`config.mk`:
```
export PLATFORM = asap7
export DESIGN_NAME = regfile_wb_arbiter_flat
export DESIGN_NICKNAME = d
export VERILOG_FILES = /design/src/rtl/regfile_wb_arbiter_if.sv /design/src/rtl/regfile_wb_arbiter.sv /design/src/flat_wrapper.sv
export SDC_FILE = /design/constraint.sdc
export NUM_CORES = 1
export LEC_CHECK = 0
export BUFFER_PORTS_ARGS = -buffer_cell BUFx2_ASAP7_75t_R
export CAP_MARGIN = 40
export CORE_ASPECT_RATIO = 1.1
export CORE_UTILIZATION = 48
export CORNER = TC
export CTS_CLUSTER_DIAMETER = 30
export DETAILED_ROUTE_END_ITERATION = 7
export HOLD_SLACK_MARGIN = 2.0
export PLACE_DENSITY = 0.87
export SLEW_MARGIN = 20
export SYNTH_ARGS = -nofsm -noshare
export SYNTH_HDL_FRONTEND = slang
export SYNTH_SLANG_ARGS = --single-unit
```
`constraint.sdc`:
```
# times in ps, capacitances in fF
create_clock -name clk -period 210 [get_ports clk]
set_input_delay 21 -clock clk [delete_from_list [all_inputs] [get_ports clk]]
set_output_delay 21 -clock clk [all_outputs]
set_load 5 [all_outputs]
```
`src/rtl/regfile_wb_arbiter_if.sv`:
```
// Writeback bus between the two producers, the arbiter and the register file write port.
// The arbiter takes the slave modport. The master side drives the requests and observes the write port.
interface regfile_wb_arbiter_if;
  logic        a_valid;
  logic        a_ready;
  logic [4:0]  a_addr;
  logic [31:0] a_data;
  logic        b_valid;
  logic        b_ready;
  logic [4:0]  b_addr;
  logic [31:0] b_data;
  logic        rd_we;
  logic [4:0]  rd_addr;
  logic [31:0] rd_data;
  logic [7:0]  b_wait_cnt;

  modport master (
    output a_valid, a_addr, a_data, b_valid, b_addr, b_data,
    input  a_ready, b_ready, rd_we, rd_addr, rd_data, b_wait_cnt
  );

  modport slave (
    input  a_valid, a_addr, a_data, b_valid, b_addr, b_data,
    output a_ready, b_ready, rd_we, rd_addr, rd_data, b_wait_cnt
  );
endinterface

```
`src/rtl/regfile_wb_arbiter.sv`:
```
// Shares the register file write port between requesters A and B. A has fixed priority.
// Defining WB_ARB_STARVE_EN adds a bounded-wait guarantee for B; otherwise A has strict priority.
module regfile_wb_arbiter #(
  parameter int STARVE_LIMIT = 4
) (
  input  logic                 clk,
  input  logic                 rst,
  regfile_wb_arbiter_if.slave  bus
);

  if (STARVE_LIMIT < 1 || STARVE_LIMIT > 255) begin : g_bad_limit
    $error("STARVE_LIMIT must be in 1..255");
  end

  logic        a_comp;
  logic        b_comp;
  logic        force_b;
  logic        grant_a;
  logic        grant_b;
  logic        rd_we_q;
  logic [4:0]  rd_addr_q;
  logic [31:0] rd_data_q;

  // x0 writes are consumed without using the port, so only non-x0 requests compete.
  assign a_comp = bus.a_valid && (bus.a_addr != 5'd0);
  assign b_comp = bus.b_valid && (bus.b_addr != 5'd0);

`ifdef WB_ARB_STARVE_EN
  logic [7:0] wait_cnt;

  assign force_b = (wait_cnt == 8'(STARVE_LIMIT));

  always_ff @(posedge clk or posedge rst) begin
    if (rst) begin
      wait_cnt <= 8'd0;
    end else if (b_comp && !grant_b) begin
      if (!force_b) wait_cnt <= wait_cnt + 8'd1;
    end else begin
      wait_cnt <= 8'd0;
    end
  end

  assign bus.b_wait_cnt = wait_cnt;
`else
  assign force_b        = 1'b0;
  assign bus.b_wait_cnt = 8'd0;
`endif

  assign bus.a_ready = bus.a_valid && (!a_comp || !(b_comp && force_b));
  assign bus.b_ready = bus.b_valid && (!b_comp || !a_comp || force_b);

  assign grant_a = a_comp && bus.a_ready;
  assign grant_b = b_comp && bus.b_ready;

  // Address and data hold their last values when no write is issued.
  always_ff @(posedge clk or posedge rst) begin
    if (rst) begin
      rd_we_q   <= 1'b0;
      rd_addr_q <= 5'd0;
      rd_data_q <= 32'd0;
    end else begin
      rd_we_q <= grant_a || grant_b;
      if (grant_a) begin
        rd_addr_q <= bus.a_addr;
        rd_data_q <= bus.a_data;
      end else if (grant_b) begin
        rd_addr_q <= bus.b_addr;
        rd_data_q <= bus.b_data;
      end
    end
  end

  assign bus.rd_we   = rd_we_q;
  assign bus.rd_addr = rd_addr_q;
  assign bus.rd_data = rd_data_q;

endmodule

```
`src/flat_wrapper.sv`:
```
// flat-port wrapper written by rule: the top's interface ports become plain ports
module regfile_wb_arbiter_flat 
#(
  parameter int STARVE_LIMIT = 4
)
  (clk, rst, bus_a_valid, bus_a_addr, bus_a_data, bus_b_valid, bus_b_addr, bus_b_data, bus_a_ready, bus_b_ready, bus_rd_we, bus_rd_addr, bus_rd_data, bus_b_wait_cnt);
  regfile_wb_arbiter_if bus_i ();
  input  logic clk;
  input  logic rst;
  input wire logic [$bits(bus_i.a_valid)-1:0] bus_a_valid;
  input wire logic [$bits(bus_i.a_addr)-1:0] bus_a_addr;
  input wire logic [$bits(bus_i.a_data)-1:0] bus_a_data;
  input wire logic [$bits(bus_i.b_valid)-1:0] bus_b_valid;
  input wire logic [$bits(bus_i.b_addr)-1:0] bus_b_addr;
  input wire logic [$bits(bus_i.b_data)-1:0] bus_b_data;
  output wire logic [$bits(bus_i.a_ready)-1:0] bus_a_ready;
  output wire logic [$bits(bus_i.b_ready)-1:0] bus_b_ready;
  output wire logic [$bits(bus_i.rd_we)-1:0] bus_rd_we;
  output wire logic [$bits(bus_i.rd_addr)-1:0] bus_rd_addr;
  output wire logic [$bits(bus_i.rd_data)-1:0] bus_rd_data;
  output wire logic [$bits(bus_i.b_wait_cnt)-1:0] bus_b_wait_cnt;
  assign bus_i.a_valid = bus_a_valid;
  assign bus_i.a_addr = bus_a_addr;
  assign bus_i.a_data = bus_a_data;
  assign bus_i.b_valid = bus_b_valid;
  assign bus_i.b_addr = bus_b_addr;
  assign bus_i.b_data = bus_b_data;
  assign bus_a_ready = bus_i.a_ready;
  assign bus_b_ready = bus_i.b_ready;
  assign bus_rd_we = bus_i.rd_we;
  assign bus_rd_addr = bus_i.rd_addr;
  assign bus_rd_data = bus_i.rd_data;
  assign bus_b_wait_cnt = bus_i.b_wait_cnt;
  regfile_wb_arbiter #(.STARVE_LIMIT(STARVE_LIMIT)) u_core (.clk(clk), .rst(rst), .bus(bus_i));
endmodule
```
==> flow_summary.ini, run 1 <==
[global_route]
grt_use_total = 0.0991
globalRoutem3Util = 0.193
grt_pass1_vias = 3158
gr-usage-m2 = 0.207
grt-busiest-layer = M2
grt_first_pass_wirelength_um = 1390
grt-ovfl-total = 0
grt_max_degree = 40
grtUsagem4 = 0.0430

[sta]
setup_violations = 0
hold_viol = 0
tightest_slew_ps = 121
clock_skew_ps = 0
rsz0062_at_grt = false
max_freq_mhz = 4950
period_minus_slack_ps = 202
hold-worst-slack_ps = 5.48
fin_setup_tns_ps = 0
drv_slew = 0
final.period_utilization = 0.962
slew_headroom = 0.620

[synth]
synth_area_leaders = DFFASRHQNx1, OA22x2, AOI21x1
ys_seq_elements = 38
synth_most_common_cell = INVx1
syn-mean-instance-area_sq_um = 0.145
post_synth_num_cell_types = 15
yosysWarnings = 1
synth_top_area_frac = 0.424
synthesis.area_sq_um = 34.0
ys_async_sr_fraction = 1.00
ys_seq_area_frac = 0.424
synth_common_cells = INVx1, DFFASRHQNx1, AOI21x1
yosys_most_used_dff = DFFASRHQNx1
yosys.area.top_type = DFFASRHQNx1
syn-instance-count = 235

[power_and_ir_drop]
p_leak_nw = 35.0
power_density_nw_per_um2 = 10300
total_power_w = 0.000531
ir_drop_mv = 2.54

[layout]
nNetsFinal = 537
design_area_sq_um = 51.3
layoutNonFillerInstCount = 523
syn2layout_area_growth_pct = 50.9
antennaDiodeCount = 0
drive_above_1_share = 0.553

[placement]
gp_congestion = 0.525
port-buffer-count = 117
dpl.hpwl_um = 601
place_area_sq_um = 45.2
place_inst = 441

[worst_setup_path]
r2r_cells = 2
max_stage_delay_ps = 56
reg2reg_slack_ps = 84
required_ps = 189
cp-startpoint = bus_a_addr[0]
arrival_ps = 181
start_kind = input port
cp_top_family = simple AND/OR/NAND/NOR gates
reg2reg_to = u_core.bus.rd_data[2]$_DFFE_PP0P_
crit_end = bus_b_ready
worstReg2RegStart = u_core.bus.rd_data[2]$_DFFE_PP0P_
cp-end-kind = output pin
path_depth = 5
critPathKind = input port to output pin
path_buf_inv = 2
crit_chain = BUFx2 -> OR5x1 -> NAND2x1 -> OA21x2 -> BUFx3
crit_fanout = 5
cp_slowest_cell = OR5x1

[cts]
numClockSinks = 38
cts_buffers = 5
cts-htree-levels = 2
cts_tree = built
cts_buffer_depth = 2
path_clk_slew_ps = 32
insertion_delay_ps = 51
cts-root-buf = BUFx2

[die]
dieHeight_um = 10.8
start_util = 0.492
pin_count = 126
core.rowCount = 32
dieArea_sq_um = 109
core_area_sq_um = 69.1
die_x_um = 10.0

[route]
drc_errors = 0
drt_pass1_iterations = 4
vias_per_cell = 6.47
vias = 3386
drt_iter0_drc = 117
ant_nets = 0
wirelength_um = 916
wl_per_cell_um = 1.75

[run]
maxCapViolCount = 0

[min_path]
hp-class = input port to register

[run_status]
status = finished clean
[sequential cells by signal, indices dropped and copies added (netlist names)]
signal and flops:
u_core.bus.rd_addr 5, u_core.bus.rd_data 32, u_core.bus.rd_we 1
[where the power goes]
part	switching (W)	total [W]	leakage [nW]	internal, W
clock	0.0000643	0.0000980	0.477	0.0000337
combinational	0.000113	0.000213	27.6	0.0000998
sequential	0.0000171	0.000220	6.98	0.000203
[timing repair]
item	4_1_cts	5_1_grt
pin swaps	1	0
gates resized for setup	1	1
hold buffers	37	36
hold endpoints to repair	36	37
cloned	1	0
setup buffers	1	0
endpoints found under the setup margin	1	1
[how the worst min path moves through the flow]
stage	start	end	slack [ps]	depth (start not counted)
2_1_floorplan	bus_a_data[20]	u_core.bus.rd_data[20]$_DFFE_PP0P_	24	2
6_report	bus_a_data[14]	u_core.bus.rd_data[14]$_DFFE_PP0P_	5	3
3_5_place_dp	bus_a_data[20]	u_core.bus.rd_data[20]$_DFFE_PP0P_	44	3
4_1_cts	bus_b_data[20]	u_core.bus.rd_data[20]$_DFFE_PP0P_	2	4
3_3_place_gp	bus_a_data[20]	u_core.bus.rd_data[20]$_DFFE_PP0P_	43	3
5_1_grt	bus_a_data[14]	u_core.bus.rd_data[14]$_DFFE_PP0P_	2	3
[placed cells by master (no fill, tap or decap)]
master         n
AO32x1        32
BUFx6f         5
BUFx3         14
NAND2x1        1
TIEHIx1       38
DFFASRHQNx1   38
BUFx4          1
AOI21x1       37
AO22x1         6
OR5x1          2
BUFx10         1
INVx1         42
TIELOx1        8
OA22x2        36
BUFx2        196
OAI22x1        1
OA21x2         1
[kinds of logic after synthesis]
| logic type | after synthesis | share of synthesized area |
|---|---|---|
| flip-flops | 38 | 0.424 |
| other | 2 | 0.00257 |
| buffers and inverters | 79 | 0.143 |
| AND/OR/NAND/NOR | 3 | 0.00943 |
| AO/OA/AOI/OAI | 113 | 0.422 |
[metrics by stage]
step                      utilization  worst slack [ps]
final                           0.743              8.00
after global routing            0.743              3.07
after CTS                       0.705              4.93
after detailed placement        0.655             -6.30
after global placement          0.655             -4.86
after floorplan                     -              10.9
[cell type report]
class                      count  area [sq um]
sequential                    38          14.4
inverter                      42          1.84
timing repair buffer         210          16.0
multi-input combinational    116          14.7
tap                           64          1.87
fill                         349          17.7
clock buffer                   7         0.510
tie                           46          2.01
[worst reg2reg max path, stage delays in order, from the launching register on]
cell,delay (ps)
DFFASRHQNx1,71
AOI21x1,18
OA22x2,25
[per-layer routing]
layer  up-vias  wire length (um)  share of wire
M7           -                 0              0
M6           0                 0              0
M5           2                73          0.080
M4          79               149           0.16
M3         371               438           0.48
M2        1684               253           0.28
M1        1250                 -              -
Note: power is estimated with default switching activity, not from simulation.
==> inputs of run 2 (changes only) <==
--- a/config.mk
+++ b/config.mk
@@ -5,10 +5,11 @@
 export SDC_FILE = /design/constraint.sdc
 export NUM_CORES = 1
 export LEC_CHECK = 0
+export ABC_AREA = 1
 export BUFFER_PORTS_ARGS = -buffer_cell BUFx2_ASAP7_75t_R
 export CAP_MARGIN = 40
 export CORE_ASPECT_RATIO = 1.1
-export CORE_UTILIZATION = 48
+export CORE_UTILIZATION = 51
 export CORNER = TC
 export CTS_CLUSTER_DIAMETER = 30
 export DETAILED_ROUTE_END_ITERATION = 7
==> flow_summary.ini, run 2 <==
[worst_setup_path]
start_kind = input port
crit_chain = BUFx2 -> NOR2x1 -> NAND2x1 -> OAI21x1 -> BUFx6f -> OA21x2 -> BUFx2
crit_fanout = 11
max_stage_delay_ps = 32
cp-end-kind = output pin
critPathKind = input port to output pin
required_ps = 189
cp_top_family = buffers and inverters
cp_slowest_cell = BUFx6f
cpMostUsedCell = BUFx2
path_buf_inv = 3
arrival_ps = 182

[placement]
gp_congestion = 0.560
place_inst = 495
port-buffer-count = 117
place_area_sq_um = 54.2
dpl.hpwl_um = 688

[global_route]
grt_use_total = 0.0992
grt-ovfl-total = 0
grt_first_pass_wirelength_um = 1600
grt_pass1_vias = 3644
grt_max_degree = 39

[sta]
hold-worst-slack_ps = 2.77
final.period_utilization = 0.968
setup_violations = 0
tightest_slew_ps = 123
max_freq_mhz = 4920
slew_headroom = 0.615
drv_slew = 0
period_minus_slack_ps = 203
clock_skew_ps = 0
hold_viol = 0

[synth]
synthesis.area_sq_um = 42.9
synth_area_leaders = DFFASRHQNx1, NAND3x2, AOI21x1
yosys.area.top_type = DFFASRHQNx1
post_synth_num_cell_types = 20
synth_common_cells = AOI21x1, OAI21x1, DFFASRHQNx1
syn-mean-instance-area_sq_um = 0.157
ys_async_sr_fraction = 1.00
ys_seq_area_frac = 0.336
ys_seq_elements = 38
synth_top_area_frac = 0.336
yosysWarnings = 1
syn-instance-count = 274
yosys_most_used_dff = DFFASRHQNx1

[power_and_ir_drop]
p_sw_w = 0.000273
internal-power_w = 0.000402
ir_drop_mv = 4.05
combPwrFrac = 0.473
clkPwrFrac = 0.202
power_density_nw_per_um2 = 10400
seq_power_share = 0.326
p_leak_nw = 45.2
swShare = 0.404

[cts]
cts_buffers = 5
cts_buffer_depth = 2
cts-root-buf = BUFx2
cts-htree-levels = 2
numClockSinks = 38
cts_tree = built
path_clk_slew_ps = 37
insertion_delay_ps = 53

[route]
ant_nets = 0
drt_pass1_iterations = 4
drc_errors = 0
vias = 3599
drt_iter0_drc = 57
wl_m3_um = 539
wl_m2_um = 317
wirelength_um = 1040
top_layer = M5
vias_per_cell = 5.63
wl_per_cell_um = 1.63
m4_length_um = 112

[run]
maxCapViolCount = 0

[die]
pin_count = 126
die_x_um = 10.7
dieArea_sq_um = 125
core_area_sq_um = 82.2
start_util = 0.522
core.rowCount = 35
dieHeight_um = 11.6

[layout]
largest_register_ffs = 32
layoutNonFillerInstCount = 639
final_common_cell = BUFx2
drive_above_1_share = 0.552
layout_common_cells = BUFx2, AOI21x1, OAI21x1
design_area_sq_um = 65.0
syn2layout_area_growth_pct = 51.4
final_core_util = 0.791
nNetsFinal = 646
antennaDiodeCount = 0

[run_status]
status = finished clean

[min_path]
hp-class = input port to register
-- run 2: cell type report --
cell class | instances | area (sq um)
Clock buffer | 8 | 0.816
Fill cell | 355 | 17.2
Inverter | 44 | 2.95
Multi-Input combinational cell | 162 | 21.8
Sequential cell | 38 | 14.4
Tap cell | 70 | 2.04
Tie cell | 46 | 2.01
Timing Repair Buffer | 271 | 21.0
-- run 2: cells by family after synthesis --
group,Yosys count,synth area share
AOI/OAI and AO/OA,79,0.214
buffers and inverters,72,0.155
DFF,38,0.336
other,2,0.00204
and+or+nand+nor,83,0.293
-- run 2: through the flow --
step	setup WS (ps)	TNS [ps]	power, W
floorplan	34.5	0	0.000422
global placement	6.23	0	0.000484
finish	6.74	0	0.000675
global route	-0.0316	-0.0316	0.000696
CTS	3.33	0	0.000659
detailed placement	-0.889	-1.12	0.000488
-- run 2: worst register-to-register path: stages (launching register included) --
cell	delay, ps
DFFASRHQNx1	85
INVx8	15
NAND3x2	12
OAI21x1	10
BUFx2	20
-- run 2: final timing paths --
path / startpoint / endpoint / slack (ps) / depth (start not counted)
worst max-delay path: bus_a_addr[2] / bus_b_ready / 7 / 7
worst min-delay path: bus_b_data[11] / u_core.bus.rd_data[11]$_DFFE_PP0P_ / 3 / 4
worst max register to register: u_core.bus.rd_data[1]$_DFFE_PP0P_ / u_core.bus.rd_data[1]$_DFFE_PP0P_ / 57 / 4
worst min register to register: u_core.bus.rd_addr[4]$_DFFE_PP0P_ / u_core.bus.rd_addr[4]$_DFFE_PP0P_ / 76 / 3
max in group asynchronous: rst / u_core.bus.rd_we$_DFF_PP0_ / 156 / 4
min in group asynchronous: rst / u_core.bus.rd_data[10]$_DFFE_PP0P_ / 14 / 4
-- run 2: power groups by stage --
stage	Sequential [W]	Combinational (W)	Clock, W
after floorplan	0.000225	0.000198	0
after global placement	0.000225	0.000259	0
after detailed placement	0.000226	0.000262	0
after CTS	0.000220	0.000304	0.000135
after global routing	0.000221	0.000332	0.000143
final	0.000220	0.000319	0.000136
-- run 2: repair_timing --
| item | 4_1_cts | 5_1_grt |
|---|---|---|
| endpoints found under the hold margin | 37 | 36 |
| gates resized for setup | 0 | 5 |
| endpoints found under the setup margin | 0 | 6 |
| hold buffers | 101 | 33 |
| setup buffers | 0 | 2 |
-- run 2: per-layer routing --
layer,track usage,vias up
M5,0.0373,0
M7,0,-
M6,0,0
M1,-,1390
M2,0.197,1897
M4,0.0444,77
M3,0.206,235
==> inputs of run 3 (changes only) <==
--- a/config.mk
+++ b/config.mk
@@ -9,12 +9,12 @@
 export BUFFER_PORTS_ARGS = -buffer_cell BUFx2_ASAP7_75t_R
 export CAP_MARGIN = 40
 export CORE_ASPECT_RATIO = 1.1
-export CORE_UTILIZATION = 51
+export CORE_UTILIZATION = 34
 export CORNER = TC
 export CTS_CLUSTER_DIAMETER = 30
 export DETAILED_ROUTE_END_ITERATION = 7
 export HOLD_SLACK_MARGIN = 2.0
-export PLACE_DENSITY = 0.87
+export PLACE_DENSITY = 0.64
 export SLEW_MARGIN = 20
 export SYNTH_ARGS = -nofsm -noshare
 export SYNTH_HDL_FRONTEND = slang
==> flow_summary.ini, run 3 (synthesis results as in run 2) <==
[run_status]
status = finished clean

[sta]
setup_violations = 0
rsz0062_at_grt = false
period_minus_slack_ps = 204
final.period_utilization = 0.974
clock_skew_ps = 0
slew_headroom = 0.620
max_freq_mhz = 4890
final.setup.worst_slack_ps = 5.52
tightest_slew_ps = 122
hold_viol = 0
drv_slew = 0

[worst_setup_path]
cp-end-kind = output pin
r2r_cells = 4
critPathKind = register to output pin
arrival_ps = 183
start_kind = register
max_stage_delay_ps = 82
path_depth = 2
required_ps = 189
cp_top_family = flip-flops
cp_slowest_cell = DFFASRHQNx1
path_buf_inv = 2
crit_fanout = 2
crit_chain = INVx8 -> BUFx2

[global_route]
grt-ovfl-total = 0
grt_use_total = 0.0703
grt_pass1_vias = 3554
grt_max_degree = 39
grt_first_pass_wirelength_um = 1620

[placement]
place_ws_ps = -0.585
place_area_sq_um = 54.8
place_inst = 514
dpl.hpwl_um = 722
gp_congestion = 0.549
port-buffer-count = 117

[route]
drt_iter0_drc = 63
vias = 3516
wirelength_um = 993
drt_pass1_iterations = 4
ant_nets = 0
vias_per_cell = 5.35
drc_errors = 0
wl_per_cell_um = 1.51

[min_path]
hp-class = input port to asynchronous set/reset pin

[die]
dieHeight_um = 13.8
start_util = 0.348
core_area_sq_um = 124
die_x_um = 12.7
core.rowCount = 43
pin_count = 126
dieArea_sq_um = 175

[power_and_ir_drop]
internal-power_w = 0.000401
power_density_nw_per_um2 = 10300
clkPwrFrac = 0.208
p_leak_nw = 45.3
p_sw_w = 0.000276
combPwrFrac = 0.467
swShare = 0.407
ir_drop_mv = 4.96
seq_power_share = 0.325

[layout]
largest_register_ffs = 32
design_area_sq_um = 65.6
layout_common_cells = BUFx2, AOI21x1, OAI21x1
final_common_cell = BUFx2
fillCellCount = 650
seq_area_sq_um = 14.4
layoutNonFillerInstCount = 657
antennaDiodeCount = 0
nNetsFinal = 648
drive_above_1_share = 0.553
multiInputGateArea_sq_um = 21.8
syn2layout_area_growth_pct = 52.8

[cts]
cts-htree-levels = 2
cts-root-buf = BUFx4
cts_tree = built
numClockSinks = 38
ctsResizeCount = 0
insertion_delay_ps = 56
cts_buffer_depth = 2
cts_buffers = 5
path_clk_slew_ps = 25

[run]
maxCapViolCount = 0
-- run 3: worst reg2reg max path, stage by stage (launching register included) --
cell and delay, ps:
DFFASRHQNx1 82, INVx8 15, NAND3x2 12, OAI21x1 9, BUFx2 19
-- run 3: what timing repair did --
item	in CTS	in global routing
hold buffers	105	25
setup buffers	0	5
endpoints found under the setup margin	0	1
endpoints found under the hold margin	37	25
-- run 3: power groups by stage --
stage	sequential (W)	clock, W	combinational (W)
after floorplan	0.000225	0	0.000198
after global placement	0.000225	0	0.000263
after detailed placement	0.000225	0	0.000264
after CTS	0.000220	0.000143	0.000307
after global routing	0.000221	0.000148	0.000332
final	0.000220	0.000141	0.000316
-- run 3: per-stage QoR --
stage / utilization / power, W / setup TNS [ps] / hold slack (ps)
4_1_cts: 0.513 / 0.000670 / 0 / -0.364
6_report: 0.531 / 0.000677 / 0 / 1.18
2_1_floorplan: - / 0.000422 / 0 / 28.5
3_3_place_gp: 0.444 / 0.000488 / 0 / 46.6
3_5_place_dp: 0.444 / 0.000489 / -0.585 / 47.2
5_1_grt: 0.531 / 0.000701 / 0 / 2.41
-- run 3: metal layers --
layer  global-route usage  vias to the layer above  wire, um
M6                      0                        0         0
M2                  0.143                     1838       343
M3                  0.137                      198       470
M7                      0                        -         0
M1                      -                     1396         -
M4                 0.0282                       84        90
M5                 0.0380                        0        88
-- run 3: final cells by class --
cell class / instances / area share
clock buffers: 6 / 0.0104
clock inverters: 2 / 0.00222
tie cells: 46 / 0.0307
well taps: 86 / 0.0382
flip-flops and latches: 38 / 0.220
inverters: 44 / 0.0449
repair buffers: 273 / 0.322
multi-input cells: 162 / 0.332
-- run 3: final timing paths --
| check | from | end | slack, ps |
|---|---|---|---|
| max | u_core.bus.rd_data[29]$_DFFE_PP0P_ | bus_rd_data[29] | 6 |
| min | rst | u_core.bus.rd_data[12]$_DFFE_PP0P_ | 1 |
| max reg2reg | u_core.bus.rd_addr[3]$_DFFE_PP0P_ | u_core.bus.rd_addr[3]$_DFFE_PP0P_ | 60 |
| min reg2reg | u_core.bus.rd_addr[4]$_DFFE_PP0P_ | u_core.bus.rd_addr[4]$_DFFE_PP0P_ | 78 |
| max in group asynchronous | rst | u_core.bus.rd_data[18]$_DFFE_PP0P_ | 177 |
| min in group clk | bus_b_data[10] | u_core.bus.rd_data[10]$_DFFE_PP0P_ | 2 |
